**config.mk**
```make
export PLATFORM = ihp-sg13g2
export DESIGN_NAME = exu_seq_flat
export DESIGN_NICKNAME = d
export VERILOG_FILES = /design/src/rtl/exu_seq_pkg.sv /design/src/rtl/exu_dp_if.sv /design/src/rtl/exu_sb.sv /design/src/rtl/exu_seq.sv /design/src/flat_wrapper.sv
export SDC_FILE = /design/constraint.sdc
export NUM_CORES = 1
export LEC_CHECK = 0
export BUFFER_PORTS_ARGS = -buffer_cell sg13g2_buf_2
export CAP_MARGIN = 20
export CORE_UTILIZATION = 54
export DETAILED_ROUTE_END_ITERATION = 10
export PLACE_DENSITY_LB_ADDON = 0.15
export SETUP_SLACK_MARGIN = 0.3
export SYNTH_ARGS = -nofsm -noshare
export SYNTH_HDL_FRONTEND = slang
export SYNTH_SLANG_ARGS = --single-unit
```
**constraint.sdc**
```tcl
create_clock -name clk -period 3 [get_ports clk]
set_input_delay 0.15 -clock clk [delete_from_list [all_inputs] [get_ports clk]]
set_output_delay 0.15 -clock clk [all_outputs]
set_load 0.1 [all_outputs]
```
**src/rtl/exu_seq_pkg.sv**
```systemverilog
// Shared types and constants for the execute sequencer: widths, ALU opcodes,
// FSM state, arbitration winner and the latched micro-op record.
package exu_seq_pkg;

    localparam int RV_XLEN      = 32;
    localparam int RV_GPR_AW    = 5;
    localparam int RV_GPR_N     = 1 << RV_GPR_AW;
    localparam int ALU_OPC_SIZE = 4;

    localparam logic [ALU_OPC_SIZE-1:0] ALU_ADD = 4'd0;
    localparam logic [ALU_OPC_SIZE-1:0] ALU_SUB = 4'd1;
    localparam logic [ALU_OPC_SIZE-1:0] ALU_AND = 4'd2;
    localparam logic [ALU_OPC_SIZE-1:0] ALU_OR  = 4'd3;
    localparam logic [ALU_OPC_SIZE-1:0] ALU_XOR = 4'd4;

    typedef enum logic [1:0] {
        IDLE = 2'd0,
        EXEC = 2'd1,
        WB   = 2'd2
    } exu_seq_state_e;

    typedef enum logic {
        WIN_ALU = 1'b0,
        WIN_LD  = 1'b1
    } exu_arb_win_e;

    typedef struct packed {
        logic [ALU_OPC_SIZE-1:0] opc;
        logic [RV_GPR_AW-1:0]    rs1;
        logic [RV_GPR_AW-1:0]    rs2;
        logic [RV_GPR_AW-1:0]    rd;
        logic [RV_XLEN-1:0]      imm;
        logic                    use_imm;
        logic                    wen;
    } exu_uop_t;

endpackage

```
**src/rtl/exu_dp_if.sv**
```systemverilog
// Datapath interface between the sequencer (master) and the GPR file / ALU.
interface exu_dp_if;
    import exu_seq_pkg::*;

    logic [RV_GPR_AW-1:0]    gpr_raddr1;
    logic [RV_GPR_AW-1:0]    gpr_raddr2;
    logic [RV_XLEN-1:0]      gpr_rdata1;
    logic [RV_XLEN-1:0]      gpr_rdata2;
    logic                    gpr_wen;
    logic [RV_GPR_AW-1:0]    gpr_waddr;
    logic [RV_XLEN-1:0]      gpr_wdata;
    logic [RV_XLEN-1:0]      alu_src1;
    logic [RV_XLEN-1:0]      alu_src2;
    logic [ALU_OPC_SIZE-1:0] alu_opcode;
    logic [RV_XLEN-1:0]      alu_dst;

    modport master (
        output gpr_raddr1, gpr_raddr2, gpr_wen, gpr_waddr, gpr_wdata,
               alu_src1, alu_src2, alu_opcode,
        input  gpr_rdata1, gpr_rdata2, alu_dst
    );

    modport slave (
        input  gpr_raddr1, gpr_raddr2, gpr_wen, gpr_waddr, gpr_wdata,
               alu_src1, alu_src2, alu_opcode,
        output gpr_rdata1, gpr_rdata2, alu_dst
    );

endinterface

```
**src/rtl/exu_sb.sv**
```systemverilog
// Per-GPR busy scoreboard for outstanding loads; x0 is never busy and a set
// beats a clear of the same index in the same cycle.
module exu_sb
    import exu_seq_pkg::*;
#(
    parameter bit SB_EN = 1'b1
) (
    input  logic                 clk,
    input  logic                 rst_n,
    input  logic                 set_vld,
    input  logic [RV_GPR_AW-1:0] set_idx,
    input  logic                 clr_vld,
    input  logic [RV_GPR_AW-1:0] clr_idx,
    input  logic [RV_GPR_AW-1:0] q_rs1_idx,
    input  logic [RV_GPR_AW-1:0] q_rs2_idx,
    input  logic [RV_GPR_AW-1:0] q_rd_idx,
    output logic                 q_rs1_busy,
    output logic                 q_rs2_busy,
    output logic                 q_rd_busy
);

    logic [RV_GPR_N-1:0] w_busy;

    assign w_busy[0] = 1'b0;

    generate
        for (genvar gi = 1; gi < RV_GPR_N; gi++) begin : g_bit
            if (SB_EN) begin : g_en
                logic r_busy;
                always_ff @(posedge clk or negedge rst_n) begin
                    if (!rst_n) begin
                        r_busy <= 1'b0;
                    end else if (set_vld && (set_idx == RV_GPR_AW'(gi))) begin
                        r_busy <= 1'b1;
                    end else if (clr_vld && (clr_idx == RV_GPR_AW'(gi))) begin
                        r_busy <= 1'b0;
                    end
                end
                assign w_busy[gi] = r_busy;
            end else begin : g_dis
                assign w_busy[gi] = 1'b0;
            end
        end
    endgenerate

    assign q_rs1_busy = w_busy[q_rs1_idx];
    assign q_rs2_busy = w_busy[q_rs2_idx];
    assign q_rd_busy  = w_busy[q_rd_idx];

endmodule

```
**src/rtl/exu_seq.sv**
```systemverilog
// Single-issue execute sequencer: accept -> EXEC -> WB, sharing the single
// GPR write port with LSU load returns.
module exu_seq
    import exu_seq_pkg::*;
#(
    parameter bit SB_EN  = 1'b1,
    parameter bit RR_ARB = 1'b1
) (
    input  logic                    clk,
    input  logic                    rst_n,
    input  logic                    uop_vld,
    output logic                    uop_rdy,
    input  logic [ALU_OPC_SIZE-1:0] uop_opc,
    input  logic [RV_GPR_AW-1:0]    uop_rs1,
    input  logic [RV_GPR_AW-1:0]    uop_rs2,
    input  logic [RV_GPR_AW-1:0]    uop_rd,
    input  logic [RV_XLEN-1:0]      uop_imm,
    input  logic                    uop_use_imm,
    input  logic                    uop_wen,
    input  logic                    ld_req_vld,
    input  logic [RV_GPR_AW-1:0]    ld_req_rd,
    input  logic                    ld_vld,
    output logic                    ld_rdy,
    input  logic [RV_GPR_AW-1:0]    ld_rd,
    input  logic [RV_XLEN-1:0]      ld_data,
    output logic                    done_vld,
    output logic [RV_XLEN-1:0]      done_data,
    exu_dp_if.master                dp_op
);

    exu_seq_state_e r_state;
    exu_seq_state_e w_state_next;
    exu_uop_t       r_uop;
    exu_uop_t       w_uop_in;
    logic [RV_XLEN-1:0] r_result;
    exu_arb_win_e   r_rr_last;
    exu_arb_win_e   w_winner;

    logic w_busy_rs1, w_busy_rs2, w_busy_rd;
    logic w_hazard, w_accept, w_wb_req, w_conflict;
    logic w_alu_gnt, w_ld_gnt, w_retire;

    exu_sb #(.SB_EN(SB_EN)) u_sb (
        .clk        (clk),
        .rst_n      (rst_n),
        .set_vld    (ld_req_vld),
        .set_idx    (ld_req_rd),
        .clr_vld    (w_ld_gnt),
        .clr_idx    (ld_rd),
        .q_rs1_idx  (uop_rs1),
        .q_rs2_idx  (uop_rs2),
        .q_rd_idx   (uop_rd),
        .q_rs1_busy (w_busy_rs1),
        .q_rs2_busy (w_busy_rs2),
        .q_rd_busy  (w_busy_rd)
    );

    assign w_uop_in = '{opc: uop_opc, rs1: uop_rs1, rs2: uop_rs2, rd: uop_rd,
                        imm: uop_imm, use_imm: uop_use_imm, wen: uop_wen};

    assign w_hazard   = w_busy_rs1 | (w_busy_rs2 & ~uop_use_imm) | (w_busy_rd & uop_wen);
    assign w_accept   = (r_state == IDLE) & uop_vld & uop_rdy;
    assign w_wb_req   = (r_state == WB) & r_uop.wen & (r_uop.rd != '0);
    assign w_conflict = w_wb_req & ld_vld;
    // Winner only matters on a conflict; fixed-priority builds always pick the load.
    assign w_winner   = (RR_ARB && (r_rr_last == WIN_LD)) ? WIN_ALU : WIN_LD;
    assign w_alu_gnt  = w_wb_req & (~ld_vld | (w_winner == WIN_ALU));
    assign w_ld_gnt   = rst_n & ld_vld & (~w_wb_req | (w_winner == WIN_LD));
    assign w_retire   = (r_state == WB) & (~w_wb_req | w_alu_gnt);

    always_ff @(posedge clk or negedge rst_n) begin
        if (!rst_n) begin
            r_state   <= IDLE;
            r_uop     <= '0;
            r_result  <= '0;
            r_rr_last <= WIN_ALU;
        end else begin
            r_state <= w_state_next;
            if (w_accept) begin
                r_uop <= w_uop_in;
            end
            if (r_state == EXEC) begin
                r_result <= dp_op.alu_dst;
            end
            if (w_conflict) begin
                r_rr_last <= w_winner;
            end
        end
    end

    always_comb begin
        w_state_next       = r_state;
        uop_rdy            = 1'b0;
        ld_rdy             = w_ld_gnt;
        done_vld           = 1'b0;
        done_data          = '0;
        dp_op.gpr_raddr1   = '0;
        dp_op.gpr_raddr2   = '0;
        dp_op.alu_src1     = '0;
        dp_op.alu_src2     = '0;
        dp_op.alu_opcode   = ALU_ADD;
        dp_op.gpr_wen      = 1'b0;
        dp_op.gpr_waddr    = '0;
        dp_op.gpr_wdata    = '0;
        case (r_state)
            IDLE: begin
                uop_rdy = rst_n & ~w_hazard;
                if (uop_vld && uop_rdy) begin
                    w_state_next = EXEC;
                end
            end
            EXEC: begin
                dp_op.gpr_raddr1 = r_uop.rs1;
                dp_op.gpr_raddr2 = r_uop.rs2;
                dp_op.alu_src1   = dp_op.gpr_rdata1;
                dp_op.alu_src2   = r_uop.use_imm ? r_uop.imm : dp_op.gpr_rdata2;
                dp_op.alu_opcode = r_uop.opc;
                w_state_next     = WB;
            end
            WB: begin
                if (w_retire) begin
                    done_vld     = 1'b1;
                    done_data    = r_result;
                    w_state_next = IDLE;
                end
            end
            default: w_state_next = IDLE;
        endcase
        if (w_alu_gnt) begin
            dp_op.gpr_wen   = 1'b1;
            dp_op.gpr_waddr = r_uop.rd;
            dp_op.gpr_wdata = r_result;
        end else if (w_ld_gnt) begin
            dp_op.gpr_wen   = (ld_rd != '0);
            dp_op.gpr_waddr = ld_rd;
            dp_op.gpr_wdata = ld_data;
        end
    end

    // A load must not target the destination of the op currently in flight.
    a_no_ld_to_inflight_rd: assert property (@(posedge clk) disable iff (!rst_n)
        !(ld_req_vld && (r_state != IDLE) && r_uop.wen &&
          (ld_req_rd == r_uop.rd) && (ld_req_rd != '0)));

endmodule

```
**src/flat_wrapper.sv**
```systemverilog
// flat-port wrapper written by rule: the top's interface ports become plain ports
module exu_seq_flat import exu_seq_pkg::*;
#(
    parameter bit SB_EN  = 1'b1,
    parameter bit RR_ARB = 1'b1
)
  (clk, rst_n, uop_vld, uop_rdy, uop_opc, uop_rs1, uop_rs2, uop_rd, uop_imm, uop_use_imm, uop_wen, ld_req_vld, ld_req_rd, ld_vld, ld_rdy, ld_rd, ld_data, done_vld, done_data, dp_op_gpr_raddr1, dp_op_gpr_raddr2, dp_op_gpr_wen, dp_op_gpr_waddr, dp_op_gpr_wdata, dp_op_alu_src1, dp_op_alu_src2, dp_op_alu_opcode, dp_op_gpr_rdata1, dp_op_gpr_rdata2, dp_op_alu_dst);
  exu_dp_if dp_op_i ();
  input  logic clk;
  input  logic rst_n;
  input  logic uop_vld;
  output logic uop_rdy;
  input  logic [ALU_OPC_SIZE-1:0] uop_opc;
  input  logic [RV_GPR_AW-1:0] uop_rs1;
  input  logic [RV_GPR_AW-1:0] uop_rs2;
  input  logic [RV_GPR_AW-1:0] uop_rd;
  input  logic [RV_XLEN-1:0] uop_imm;
  input  logic uop_use_imm;
  input  logic uop_wen;
  input  logic ld_req_vld;
  input  logic [RV_GPR_AW-1:0] ld_req_rd;
  input  logic ld_vld;
  output logic ld_rdy;
  input  logic [RV_GPR_AW-1:0] ld_rd;
  input  logic [RV_XLEN-1:0] ld_data;
  output logic done_vld;
  output logic [RV_XLEN-1:0] done_data;
  output wire logic [$bits(dp_op_i.gpr_raddr1)-1:0] dp_op_gpr_raddr1;
  output wire logic [$bits(dp_op_i.gpr_raddr2)-1:0] dp_op_gpr_raddr2;
  output wire logic [$bits(dp_op_i.gpr_wen)-1:0] dp_op_gpr_wen;
  output wire logic [$bits(dp_op_i.gpr_waddr)-1:0] dp_op_gpr_waddr;
  output wire logic [$bits(dp_op_i.gpr_wdata)-1:0] dp_op_gpr_wdata;
  output wire logic [$bits(dp_op_i.alu_src1)-1:0] dp_op_alu_src1;
  output wire logic [$bits(dp_op_i.alu_src2)-1:0] dp_op_alu_src2;
  output wire logic [$bits(dp_op_i.alu_opcode)-1:0] dp_op_alu_opcode;
  input wire logic [$bits(dp_op_i.gpr_rdata1)-1:0] dp_op_gpr_rdata1;
  input wire logic [$bits(dp_op_i.gpr_rdata2)-1:0] dp_op_gpr_rdata2;
  input wire logic [$bits(dp_op_i.alu_dst)-1:0] dp_op_alu_dst;
  assign dp_op_gpr_raddr1 = dp_op_i.gpr_raddr1;
  assign dp_op_gpr_raddr2 = dp_op_i.gpr_raddr2;
  assign dp_op_gpr_wen = dp_op_i.gpr_wen;
  assign dp_op_gpr_waddr = dp_op_i.gpr_waddr;
  assign dp_op_gpr_wdata = dp_op_i.gpr_wdata;
  assign dp_op_alu_src1 = dp_op_i.alu_src1;
  assign dp_op_alu_src2 = dp_op_i.alu_src2;
  assign dp_op_alu_opcode = dp_op_i.alu_opcode;
  assign dp_op_i.gpr_rdata1 = dp_op_gpr_rdata1;
  assign dp_op_i.gpr_rdata2 = dp_op_gpr_rdata2;
  assign dp_op_i.alu_dst = dp_op_alu_dst;
  exu_seq #(.SB_EN(SB_EN), .RR_ARB(RR_ARB)) u_core (.clk(clk), .rst_n(rst_n), .uop_vld(uop_vld), .uop_rdy(uop_rdy), .uop_opc(uop_opc), .uop_rs1(uop_rs1), .uop_rs2(uop_rs2), .uop_rd(uop_rd), .uop_imm(uop_imm), .uop_use_imm(uop_use_imm), .uop_wen(uop_wen), .ld_req_vld(ld_req_vld), .ld_req_rd(ld_req_rd), .ld_vld(ld_vld), .ld_rdy(ld_rdy), .ld_rd(ld_rd), .ld_data(ld_data), .done_vld(done_vld), .done_data(done_data), .dp_op(dp_op_i));
endmodule
```
-- Word-level counts from Yosys, hierarchy flattened
Index checks and enable logic that the tools add are counted.
- magnitude comparators: 3
- eq/ne operators: 66
- multiplexer cells: 89
- bitwise operators: 21
- reductions and logical operators: 98
- operators by type and width (cell ; number):
    32-bit two-way mux ; 7
    5-bit == test, second input constant ; 32
    5-bit by 4-bit == test with 1-bit output, second input constant ; 16
    1-bit two-way mux ; 71
    1-bit logical AND ; 63
    2-bit nonzero test ; 31
    5-bit by 3-bit == test with 1-bit output, second input constant ; 8
    5-bit by 2-bit == test with 1-bit output, second input constant ; 4
    5-bit two-way mux ; 4
    5-bit by 6-bit < comparator with 1-bit output, second input constant ; 3
    1-bit binary-select mux with 5-bit select ; 3
    1-bit AND ; 12
    5-bit by 1-bit == test with 1-bit output, second input constant ; 2
    5-bit nonzero test ; 2
    2-bit one-hot mux with 3 select lines ; 1
    1-bit bitwise OR ; 5
    2-bit two-way mux ; 2
    4-bit two-way mux ; 1
    1-bit NOT ; 4
    2-bit by 1-bit == test with 1-bit output, second input constant ; 1
    2-bit == test, second input constant ; 1
    2-bit zero test ; 1
    2-bit by 1-bit != test with 1-bit output, second input constant ; 1
    2-bit != test, second input constant ; 1
    2-bit AND reduction ; 1
- bits in registers: 119
- input bits: 196
- logic and storage cells: 318

-- Depth between registers and ports, before layout
Gate-level depths: netlist of the first run.
- word-level depth: 10
- mapped depth: 11
- gate-level depth less buffers: 7

-- Hierarchy
Synthesis of the first run repeated with hierarchy kept, for this count alone.
- cell total of the unflattened synthesis: 694
- area total of the unflattened synthesis: 12802.4 um^2
- by module, submodules not included (module ; instances ; cells an instance ; area each (um^2)):
    exu_seq ; 1 ; 488 ; 8934.1
    exu_sb ; 1 ; 206 ; 3868.3

-- Worst setup path after synthesis of the first run
No wires, ideal clock.
- kind: input to output
- start: input port uop_rs2[0]
- end: output port uop_rdy
- arrival time: 1.726 ns
- required time: 2.850 ns
- setup slack: 1.124 ns
- cell stages on the path: 6
- path through: buf_4 mux4_1 mux2_1 o21ai_1 a221oi_1 nor3_1
- word-level cells in the longest chain between the ends: 8
- RTL lines (item ; line ; text):
    from (decl) ; flat_wrapper.sv:15 ; input logic [RV_GPR_AW-1:0] uop_rs2;
    1-bit binary-select mux with 5-bit select ; exu_sb.sv:47 ; assign q_rs2_busy = w_busy[q_rs2_idx];
    1-bit two-way mux (not written as such) ; exu_sb.sv:47 ;
    1-bit AND ; exu_seq.sv:61 ; assign w_hazard = w_busy_rs1 | (w_busy_rs2 & ~uop_use_imm) | (w_busy_rd & uop_wen);
    1-bit bitwise OR (2 in a row) ; exu_seq.sv:61 ;
    1-bit NOT ; exu_seq.sv:107 ; uop_rdy = rst_n & ~w_hazard;
    1-bit AND ; exu_seq.sv:107 ;
    1-bit two-way mux ; exu_seq.sv:105 ; case (r_state)
    to (decl) ; flat_wrapper.sv:12 ; output logic uop_rdy;
Every way passes these cells. The select of a mux whose other input is x is not followed.

-- Worst setup path in the final report of the first run
- start: register u_core.r_uop[35] (netlist bit)
- end: output port dp_op_gpr_wdata[25]
- word-level cells in the longest chain between the ends: 7
- RTL lines (item ; line ; text):
    from (decl) ; exu_seq.sv:33 ; exu_uop_t r_uop;
    from (signal assigned) ; exu_seq.sv:80 ; r_uop <= w_uop_in;
    5-bit nonzero test * ; exu_seq.sv:63 ; assign w_wb_req = (r_state == WB) & r_uop.wen & (r_uop.rd != '0);
    1-bit AND * ; exu_seq.sv:63 ;
    1-bit NOT ; exu_seq.sv:68 ; assign w_ld_gnt = rst_n & ld_vld & (~w_wb_req | (w_winner == WIN_LD));
    1-bit bitwise OR ; exu_seq.sv:68 ;
    1-bit AND ; exu_seq.sv:68 ;
    32-bit two-way mux ; exu_seq.sv:133 ; end else if (w_ld_gnt) begin
    32-bit two-way mux * ; exu_seq.sv:129 ; if (w_alu_gnt) begin
    to (decl) ; flat_wrapper.sv:32 ; output wire logic [$bits(dp_op_i.gpr_wdata)-1:0] dp_op_gpr_wdata;
Mark *: on every way between the ends. The rest lies on a longest branch, timed or not.

==> impl_results.md, run 1 <==
- Status: finished with violations
- Failing checks: max-fanout violations
- Filler Cells Inserted: 898
- Critical-path top delay cell: a21oi_1
- Leak: 470.6 nW
- Crit. End Element: output port
- First-pass GRT wire length: 55180 um
- Pwr/cell area: between 300 and 400 nW/um^2
- CTS sink cnt: 119
- DR vias/cell: 5.985
- Pin count of the biggest net entering global routing: 17
- Synth warn: 1
- Clk root buf: buf_8
- Total Routing Usage GR: 13.75%
- H-tree lvl count: 5
- Fin nets: 1417
- Critical Path Most Common Cell: buf_1
- Sequence of cells on the critical path: nor4_1 -> a21oi_1 -> a21oi_1 -> buf_1 -> buf_1 -> buf_1 -> a22oi_1 -> inv_1 -> buf_2
- RSZ-0062 raised after global routing: false
- Dominant cell by count in the synthesized netlist: dfrbpq_1
- Least-Margin Pin Slew: 0.3914 ns
- Worst-Skew Late Latency: 0.37 ns
- FP Rows: 40
- Total die area: 35620 um^2
- Worst EP required: 2.85 ns
- CP arrival: 2.28 ns
- Synth top area cells: dfrbpq_1 46%, mux2_1 15%, and2_1 5.8%
- Period utilization: 81.16%
- Router iterations before antenna repair: 5
- Type of the worst setup path: flop to output port
- Post-synth top cells: 119 x dfrbpq_1, 106 x mux2_1, 82 x and2_1
- Share of cells above drive strength 1: 32.57%
- Core area: 23150 um^2
- DRT iter0 DRCs: 527
- CTS buffer count: 49
- Layout area overhead: 45.50%
- Minimum clock period: 2.435 ns
- Worst-path maximum fanout: 8
- Normalized max-slew margin: 84.39%
- Drt drc: 0
- Port bufs: 346
- Final Setup Violations: 0
- Setup TNS: 0 ns
- Worst-path clk slew: 0.02 ns
- GP Congestion: 0.6320
- Initial antenna violation count: 0
- Post-DRT Antenna Nets: 0
- Pre-CTS setup slack: 0.8927 ns
- Width of the die: 188.7 um
- Hold Crit Class: primary input to flop
- Hold Vio Cnt, Final: 0
- Diodes inserted: 0
- Clk buf depth: 3
- Syn avg cell area: 17.63 um^2
- Wirelength, routed: 37490 um
- Largest stage delay on the critical path: 0.34 ns
- FMAX: 0.4107 GHz
- DP HPWL: 28700 um
- Maximum vdd drop: 0.004687 V
- Starting density of the core: 55.12%
- DIE HEIGHT: between 150 and 200 um
- Area leader, netlist: dfrbpq_1
- Avg WL per Cell: 30.53 um
- Vias: 7349
- Tap cells: 0
- Cell variety after synth: 30
- Vias in the first global route: 7320
- Mapped Cells: between 700 and 800
- Max_cap viols: 0
- # IOs: 347
- Startpoint types: flop
- Max-fanout violation count: 1
- Top FF cell, synth: dfrbpq_1
- Synth Cell Area: approximately 13000 um^2
- Share of the yosys chip area belonging to registers: 45.69%
- Synth Net Count: 920
- CTS tree: done
- Share of the synthesized area in the top cell type: 45.69%
- Clock skew: 0.007769 ns
- Seq cells post-synth: ~120
- Final worst slack: 0.5651 ns
- Max Slew Vio Count: 0
- Total gr overflow: 0
[critical path: cells and delay by family (launching register included)]
kind / cells / cell delay, ns
and+or+nand+nor: 1 / 0.19
AOI/OAI and AO/OA: 3 / 0.60
DFF: 1 / 0.22
buffers and inverters: 5 / 0.91
[per-stage QoR]
stage / power (mW) / instance area (um^2) / utilization [%] / instances / hold WS, ns
global placement: 5.050 / 15760 / 68.06 / 1093 / 0.3076
floorplan: 4.596 / 12760 / - / 724 / 0.2470
CTS: 7.369 / 18550 / 80.13 / 1227 / 0.003115
finish: 7.384 / 18570 / 80.20 / 1228 / 0.02179
detailed placement: 5.078 / 15760 / 68.06 / 1093 / 0.3096
global route: 7.651 / 18570 / 80.20 / 1228 / 0.007726
[worst paths after layout]
path / cells past startpoint / slack, ns / from / to
min in group asynchronous: 1 / 0.05 / rst_n / u_core.r_state[1]
setup / recovery: 9 / 0.57 / u_core.r_uop[35] / dp_op_gpr_wdata[25]
max in group asynchronous: 6 / 1.85 / rst_n / u_core.u_sb.g_bit[5].g_en.r_busy
hold / removal: 2 / 0.02 / uop_rs2[3] / u_core.r_uop[42]
setup reg to reg: 9 / 1.18 / u_core.u_sb.g_bit[4].g_en.r_busy / u_core.r_uop[47]
hold reg to reg: 1 / 0.31 / u_core.r_uop[46] / u_core.r_uop[46]
[per-layer routing]
metal	wire [um]	vias to the layer above	global-route usage, %
Metal4	1665	6	0.6155
Metal3	15740	289	20.25
Metal5	51	-	0
Metal1	-	3616	-
Metal2	20040	3438	36.05
[power breakdown]
group | switching (mW) | internal (mW)
clock network | 0.628 | 1.59
logic | 1.02 | 0.765
registers | 0.350 | 3.03
[cell usage in the layout (no fill, tap or decap), drive strengths merged, types with 2 or more instances in the layout]
cell	synthesis	final
or2	9	9
nor2	10	10
mux4	13	13
nand2	48	48
inv	47	56
a21oi	34	34
a22oi	38	38
o21ai	73	73
mux2	106	106
nor3	7	7
a221oi	5	5
nand2b	45	45
dfrbpq	119	119
nor4	8	8
nor2b	11	11
nand3b	2	2
nand3	5	5
and2	82	82
dlygate4sd3	0	77
buf	56	474
or4	3	3
[what timing repair did]
action / CTS / global route
setup buffers: 0 / 0
endpoints found under the hold margin: 76 / 1
resized for setup: 0 / 0
hold buffers: 76 / 1
[kinds of logic after synthesis]
group / synth area share, %
multiplexers: 18.96
buffers and inverters: 7.651
XOR/XNOR: 0.1138
flip-flops: 45.69
AO/OA/AOI/OAI: 11.51
AND/OR/NAND/NOR: 16.08
[sequential cells by signal (all words and copies together), names as in the netlist]
name / cells
u_core.r_result: 32
u_core.r_rr_last: 1
u_core.r_state: 2
u_core.r_uop: 53
u_core.u_sb.g_bit.g_en.r_busy: 31
[final cells by class]
type                    count  area [um^2]  share of cell area (%)
clock buffers              49         1504                   8.101
clock inverters             9        48.99                  0.2639
inverters                  47        255.8                   1.378
multi-input cells         502         5955                   32.07
flip-flops and latches    119         5830                   31.40
repair buffers            502         4973                   26.79
No activity file was read; power rests on OpenSTA's default activity.
==> run 2: changes to the inputs <==
--- a/config.mk
+++ b/config.mk
@@ -7,7 +7,7 @@
 export LEC_CHECK = 0
 export BUFFER_PORTS_ARGS = -buffer_cell sg13g2_buf_2
 export CAP_MARGIN = 20
-export CORE_UTILIZATION = 54
+export CORE_UTILIZATION = 50
 export DETAILED_ROUTE_END_ITERATION = 10
 export PLACE_DENSITY_LB_ADDON = 0.15
 export SETUP_SLACK_MARGIN = 0.3
==> constraint.sdc (replaced) <==
create_clock -name clk -period 2.5 [get_ports clk]
set_input_delay 0.125 -clock clk [delete_from_list [all_inputs] [get_ports clk]]
set_output_delay 0.125 -clock clk [all_outputs]
set_load 0.1 [all_outputs]
==> run 2 against run 1 <==
- the flow still finishes with violations (max-fanout violations)
- final area up 0.98%
- non-clock buffer count increased by 6
- clock skew down 0.0037 ns
- die area increased by 6.5%
- critical path depth rose by 1
- register-to-register slack worse by 0.46 ns
- final cell count grew 0.49%
- setup slack got worse by 0.11 ns
- wire length up 4.1%
- via count is 0.98% lower
- global-route usage fell by 0.47 points
- clock-buffer cell count stayed put
- highest routed layer is now Metal4
==> impl_results.md, run 2 (synthesis gave the netlist of run 1 again) <==
- Final worst slack: 0.4595 ns
- Minimum clock period: 2.041 ns
- Maximum vdd drop: 0.004436 V
- Worst-Skew Late Latency: 0.36 ns
- Initial antenna violation count: 0
- Pwr/cell area: 472.5 nW/um^2
- Max_cap viols: 0
- Wirelength, routed: 39040 um
- Clk buf depth: 3
- GP Congestion: 0.6111
- Layout area overhead: 46.92%
- Width of the die: 194.8 um
- Commonest non-fill, non-tap cell in the layout: buf_2
- DIE HEIGHT: approximately 190 um
- Max reg flops: 53
- Starting density of the core: 51.67%
- Drt drc: 0
- Design Area, Final: between 15000 and 20000 um^2
- Least-Margin Pin Slew: 0.2834 ns
- Pin count of the biggest net entering global routing: 17
- Port bufs: ~350
- Status: finished with violations
- First-pass GRT wire length: 57490 um
- Normalized max-slew margin: 88.70%
- DRT iter0 DRCs: 519
- Post-DP Area: 15760 um^2
- Core area: 24700 um^2
- DR vias/cell: ~5.9
- CTS buffer count: between 40 and 50
- Avg WL per Cell: roughly 32 um
- Vias: roughly 7300
- Share of cells above drive strength 1: 32.74%
- Pre-CTS setup slack: 0.5216 ns
- Clk root buf: buf_8
- Most flop-heavy register: u_core.r_uop
- Leak: 559.8 nW
- Hold Vio Cnt, Final: 0
- Vias in the first global route: 7416
- H-tree lvl count: 5
- FP Rows: between 40 and 50
- Fin nets: around 1400
- Failing checks: max-fanout violations
- Final Setup Violations: 0
- Worst-path clk slew: 0.02 ns
- Type of the worst setup path: flop to output port
- Max-fanout violation count: 1
- Crit. End Element: output port
- # IOs: ~350
- Layout Cells excl Fill: between 1000 and 1500
- Hold Crit Class: primary input to asynchronous set/reset pin
- CTS tree: done
- CTS sink cnt: 119
- RSZ-0062 raised after global routing: false
- Post-DRT Antenna Nets: 0
- CP arrival: 1.92 ns
- Filler Cells Inserted: slightly above 1000
- Max Slew Vio Count: 0
- Period utilization: ~82%
- Top Registers: u_core.r_uop: 53 flops, u_core.r_result: 32 flops, u_core.u_sb.g_bit.g_en.r_busy: 31 flops
- Startpoint types: flop
- Most frequent cells in the layout: 336 x buf_2, 119 x dfrbpq_1, 106 x mux2_1, 82 x and2_1, 81 x dlygate4sd3_1
- DP HPWL: 30110 um
- Diodes inserted: 0
- Tap cells: 0
- Worst EP required: 2.38 ns
- Clock skew: between 0.004 and 0.005 ns
- Total gr overflow: 0
- FMAX: 0.4901 GHz
- Total die area: between 30000 and 40000 um^2
- Setup TNS: 0 ns
- Worst-path maximum fanout: 8
- Total Routing Usage GR: between 10% and 20%
- Placed cells: 1093
- Router iterations before antenna repair: 4
-- run 2: stage by stage --
step           utilization (%)  hold slack, ns  power, mW
2_1_floorplan                -          0.2220      5.516
3_3_place_gp             63.80          0.3075      6.066
3_5_place_dp             63.80          0.3096      6.089
4_1_cts                  75.44         0.01344      8.830
5_1_grt                  75.91         0.01236      9.191
6_report                 75.91         0.02531      8.859
-- run 2: power by group --
group          switching [mW]  internal [mW]
sequential              0.402           3.64
clock                   0.742           1.90
combinational            1.24          0.934
-- run 2: critical path, stage by stage (launching register included) --
cell and delay [ns]:
dfrbpq_1 0.19, nor4_1 0.17, a21oi_1 0.15, nand2_1 0.11, nor2_1 0.06, nor3_2 0.13
buf_8 0.11, buf_2 0.11, buf_1 0.17, and2_1 0.14, buf_2 0.22
-- run 2: area by class of cell --
type	instances	area, um^2	share of cell area, %
repair buffers	508	5149	27.47
flip-flops and latches	119	5830	31.09
clock inverters	9	48.99	0.2613
inverters	47	255.8	1.365
clock buffers	49	1504	8.023
multi-input cells	502	5960	31.79
-- run 2: what timing repair did --
action / 4_1_cts / 5_1_grt
hold buffers: 81 / 0
setup buffers: 0 / 2
gates resized for setup: 0 / 17
endpoints found under the setup margin: 0 / 47
endpoints found under the hold margin: 82 / 0
-- run 2: routing by layer --
layer | wire (um) | track usage [%]
Metal2 | 21760 | 35.30
Metal3 | 16020 | 19.47
Metal4 | 1258 | 0.1854
Metal5 | 0 | 0
-- run 2: path summary, 6_finish.rpt --
kind                                                       start          endpoint  slack (ns)  cells after the start
worst max-delay path                            u_core.r_uop[35]     done_data[30]        0.46                     10
worst min-delay path                                       rst_n  u_core.r_rr_last        0.03                      1
worst max register to register  u_core.u_sb.g_bit[6].g_en.r_busy   u_core.r_uop[6]        0.72                      9
worst min register to register                  u_core.r_uop[39]  u_core.r_uop[39]        0.31                      1
max in group asynchronous                                  rst_n  u_core.r_uop[20]        1.38                      6
min in group clk                                       uop_rd[1]  u_core.r_uop[35]        0.03                      2
==> run 3: changes to the inputs <==
--- a/config.mk
+++ b/config.mk
@@ -7,7 +7,7 @@
 export LEC_CHECK = 0
 export BUFFER_PORTS_ARGS = -buffer_cell sg13g2_buf_2
 export CAP_MARGIN = 20
-export CORE_UTILIZATION = 50
+export CORE_UTILIZATION = 45
 export DETAILED_ROUTE_END_ITERATION = 10
 export PLACE_DENSITY_LB_ADDON = 0.15
 export SETUP_SLACK_MARGIN = 0.3
==> constraint.sdc (replaced) <==
create_clock -name clk -period 1.7 [get_ports clk]
set_input_delay 0.085 -clock clk [delete_from_list [all_inputs] [get_ports clk]]
set_output_delay 0.085 -clock clk [all_outputs]
set_load 0.1 [all_outputs]
==> run 3 against run 2 <==
- power rose by 67%
- wire length rose by 44%
- largest cell class is now buffers
- the run ends with max-fanout violations, negative setup slack unresolved
- combinational power rose by 110%
- sequential share of layout area fell by 6.9 points
- die area rose by 9.1%
- global-route usage rose by 1.7 points
- non-clock buffer count rose by 63
==> impl_results.md, run 3 (synthesis gave the netlist of run 1 again) <==
- Status: finished with violations
- Failing checks: max-fanout violations, negative setup slack
- Sw Share: between 20% and 30%
- Clock skew: 0.01335 ns
- RSZ-0062 raised after global routing: true
- WHS Endpoint: u_core.u_sb.g_bit[9].g_en.r_busy
- CP arrival: 1.65 ns
- CTS tree: done
- Share of cells above drive strength 1: 47.42%
- Final Setup Violations: 19
- FMAX: 0.5764 GHz
- Flop pwr share: 41.5%
- DIE HEIGHT: 203.4 um
- Max reg flops: 53
- Avg WL per Cell: 43.36 um
- Layout area overhead: 90.00%
- Initial antenna violation count: 0
- Setup TNS: -0.3026 ns
- Max Slew Vio Count: 0
- Reg2Reg Launch Point: u_core.r_uop[37]
- NetSw: ~4.3 mW
- Leak: 633.5 nW
- First-pass GRT wire length: 68360 um
- Period utilization: 102.1%
- Sequential cell area: between 5000 and 6000 um^2
- Worst EP required: 1.62 ns
- Metal3 WL post-DR: 20650 um
- Final worst slack: -0.03485 ns
- DP HPWL: 33540 um
- Hold Crit Class: primary input to flop
- Worst-path maximum fanout: 7
- Width of the die: ~200 um
- Metal4 routed WL: 5783 um
- WHS Path Cells: 3
- Pwr/cell area: 609.0 nW/um^2
- GP Congestion: a little over 0.6
- Startpoint types: flop
- Normalized max-slew margin: 88.30%
- H-tree lvl count: 5
- Max-fanout violation count: 1
- Type of the worst setup path: flop to output port
- Worst-Skew Late Latency: 0.38 ns
- Multi-input gate area: 6258 um^2
- Vias: 8813
- Core area: 27940 um^2
- Total Routing Usage GR: 14.97%
- Crit. End Element: output port
- DR vias/cell: 6.795
- Clock share of power: between 20% and 30%
- CTS sink cnt: 119
- Pint: around 10 mW
- Total die area: 41370 um^2
- Tap cells: 0
- CTS buffer count: 49
- Clk buf depth: 3
- Total gr overflow: 0
- Drt drc: 0
- Post-DRT Antenna Nets: 0
- Starting density of the core: ~46%
- Minimum clock period: around 1.7 ns
- DRT iter0 DRCs: 894
- Port bufs: 346
- Hold WS: 0.01947 ns
- DR top layer: Metal5
- Commonest non-fill, non-tap cell in the layout: buf_2
- Pin count of the biggest net entering global routing: 17
- R2r endpoint: u_core.u_sb.g_bit[16].g_en.r_busy
- Comb power frac: 31.2%
- # IOs: 347
- Max_cap viols: 0
- Hold path start: ld_req_rd[0]
- Top Registers: u_core.r_uop: 53 flops, u_core.r_result: 32 flops, u_core.u_sb.g_bit.g_en.r_busy: 31 flops
- FP Rows: between 40 and 50
- Router iterations before antenna repair: 5
- Wire length on Metal2: 29770 um
- R2R setup slack: 0 ns
- Vias in the first global route: about 8100
- Clk root buf: buf_8
- Hold Vio Cnt, Final: 0
- Diodes inserted: 0
- Most flop-heavy register: u_core.r_uop
- Wirelength, routed: 56230 um
- Filler Cells Inserted: 711
- Worst-path clk slew: 0.02 ns
- Depth of the worst register-to-register path: 12
- Maximum vdd drop: 0.007153 V
- Fin nets: 1486
- Most frequent cells in the layout: 224 x buf_2, 108 x buf_16, 106 x mux2_1, 105 x buf_8, 94 x dfrbpq_1
- Least-Margin Pin Slew: 0.2933 ns
-- run 3: power groups by stage --
stage	clock (mW)	sequential, mW	combinational (mW)
after floorplan	0	5.71	2.42
after global placement	0	5.96	3.52
after detailed placement	0	5.98	3.57
after CTS	3.92	5.98	4.02
after global routing	4.17	6.19	4.78
final	4.04	6.12	4.61
-- run 3: what timing repair did --
item,CTS,global route
setup endpoints to repair,229,230
gates cloned,0,0
resized for setup,223,145
setup buffers,26,22
pin swaps,41,29
endpoints found under the hold margin,82,1
hold buffers,82,1
-- run 3: per-layer routing --
metal / global-route usage [%] / vias up
Metal5: 0 / -
Metal4: 1.227 / 9
Metal3: 20.83 / 690
Metal2: 40.20 / 4357
Metal1: - / 3757
-- run 3: metrics by stage --
| stage | power [mW] | instance area [um^2] | setup slack (ns) | util [%] | std cells |
|---|---|---|---|---|---|
| global route | 15.15 | 24250 | -0.1165 | 86.77 | 1297 |
| floorplan | 8.124 | 12820 | 0.3175 | - | 724 |
| detailed placement | 9.547 | 18560 | 0.08011 | 66.44 | 1108 |
| finish | 14.77 | 24250 | -0.03485 | 86.77 | 1297 |
| global placement | 9.480 | 18560 | 0.09752 | 66.44 | 1108 |
| CTS | 13.93 | 22910 | 0.08923 | 81.99 | 1274 |
-- run 3: layout make-up --
| class | instances | area share, % |
|---|---|---|
| inverter | 47 | 1.354 |
| sequential | 119 | 24.23 |
| clock inverter | 9 | 0.2021 |
| timing repair buffer | 571 | 42.20 |
| clock buffer | 49 | 6.204 |
| multi-input combinational | 502 | 25.81 |
-- run 3: how the worst max path moves through the flow --
stage,from,depth (start not counted),to,slack (ns)
6_report,u_core.r_uop[37],10,done_data[22],-0.03
5_1_grt,u_core.r_uop[37],10,done_data[25],-0.12
4_1_cts,u_core.r_state[0],10,dp_op_gpr_wdata[23],0.09
3_5_place_dp,uop_rs2[1],10,u_core.r_uop[30],0.08
3_3_place_gp,uop_rs2[1],10,u_core.r_uop[17],0.1
2_1_floorplan,uop_rd[2],10,u_core.r_uop[1],0.32
-- run 3: critical path: stages (launching register included) --
cell      delay, ns
dfrbpq_2       0.19
nor4_2         0.17
a21oi_2        0.13
nand2_2        0.06
nor2_1         0.05
nor3_2         0.15
buf_2          0.14
buf_8          0.09
buf_16         0.07
and2_2         0.13
buf_16         0.10
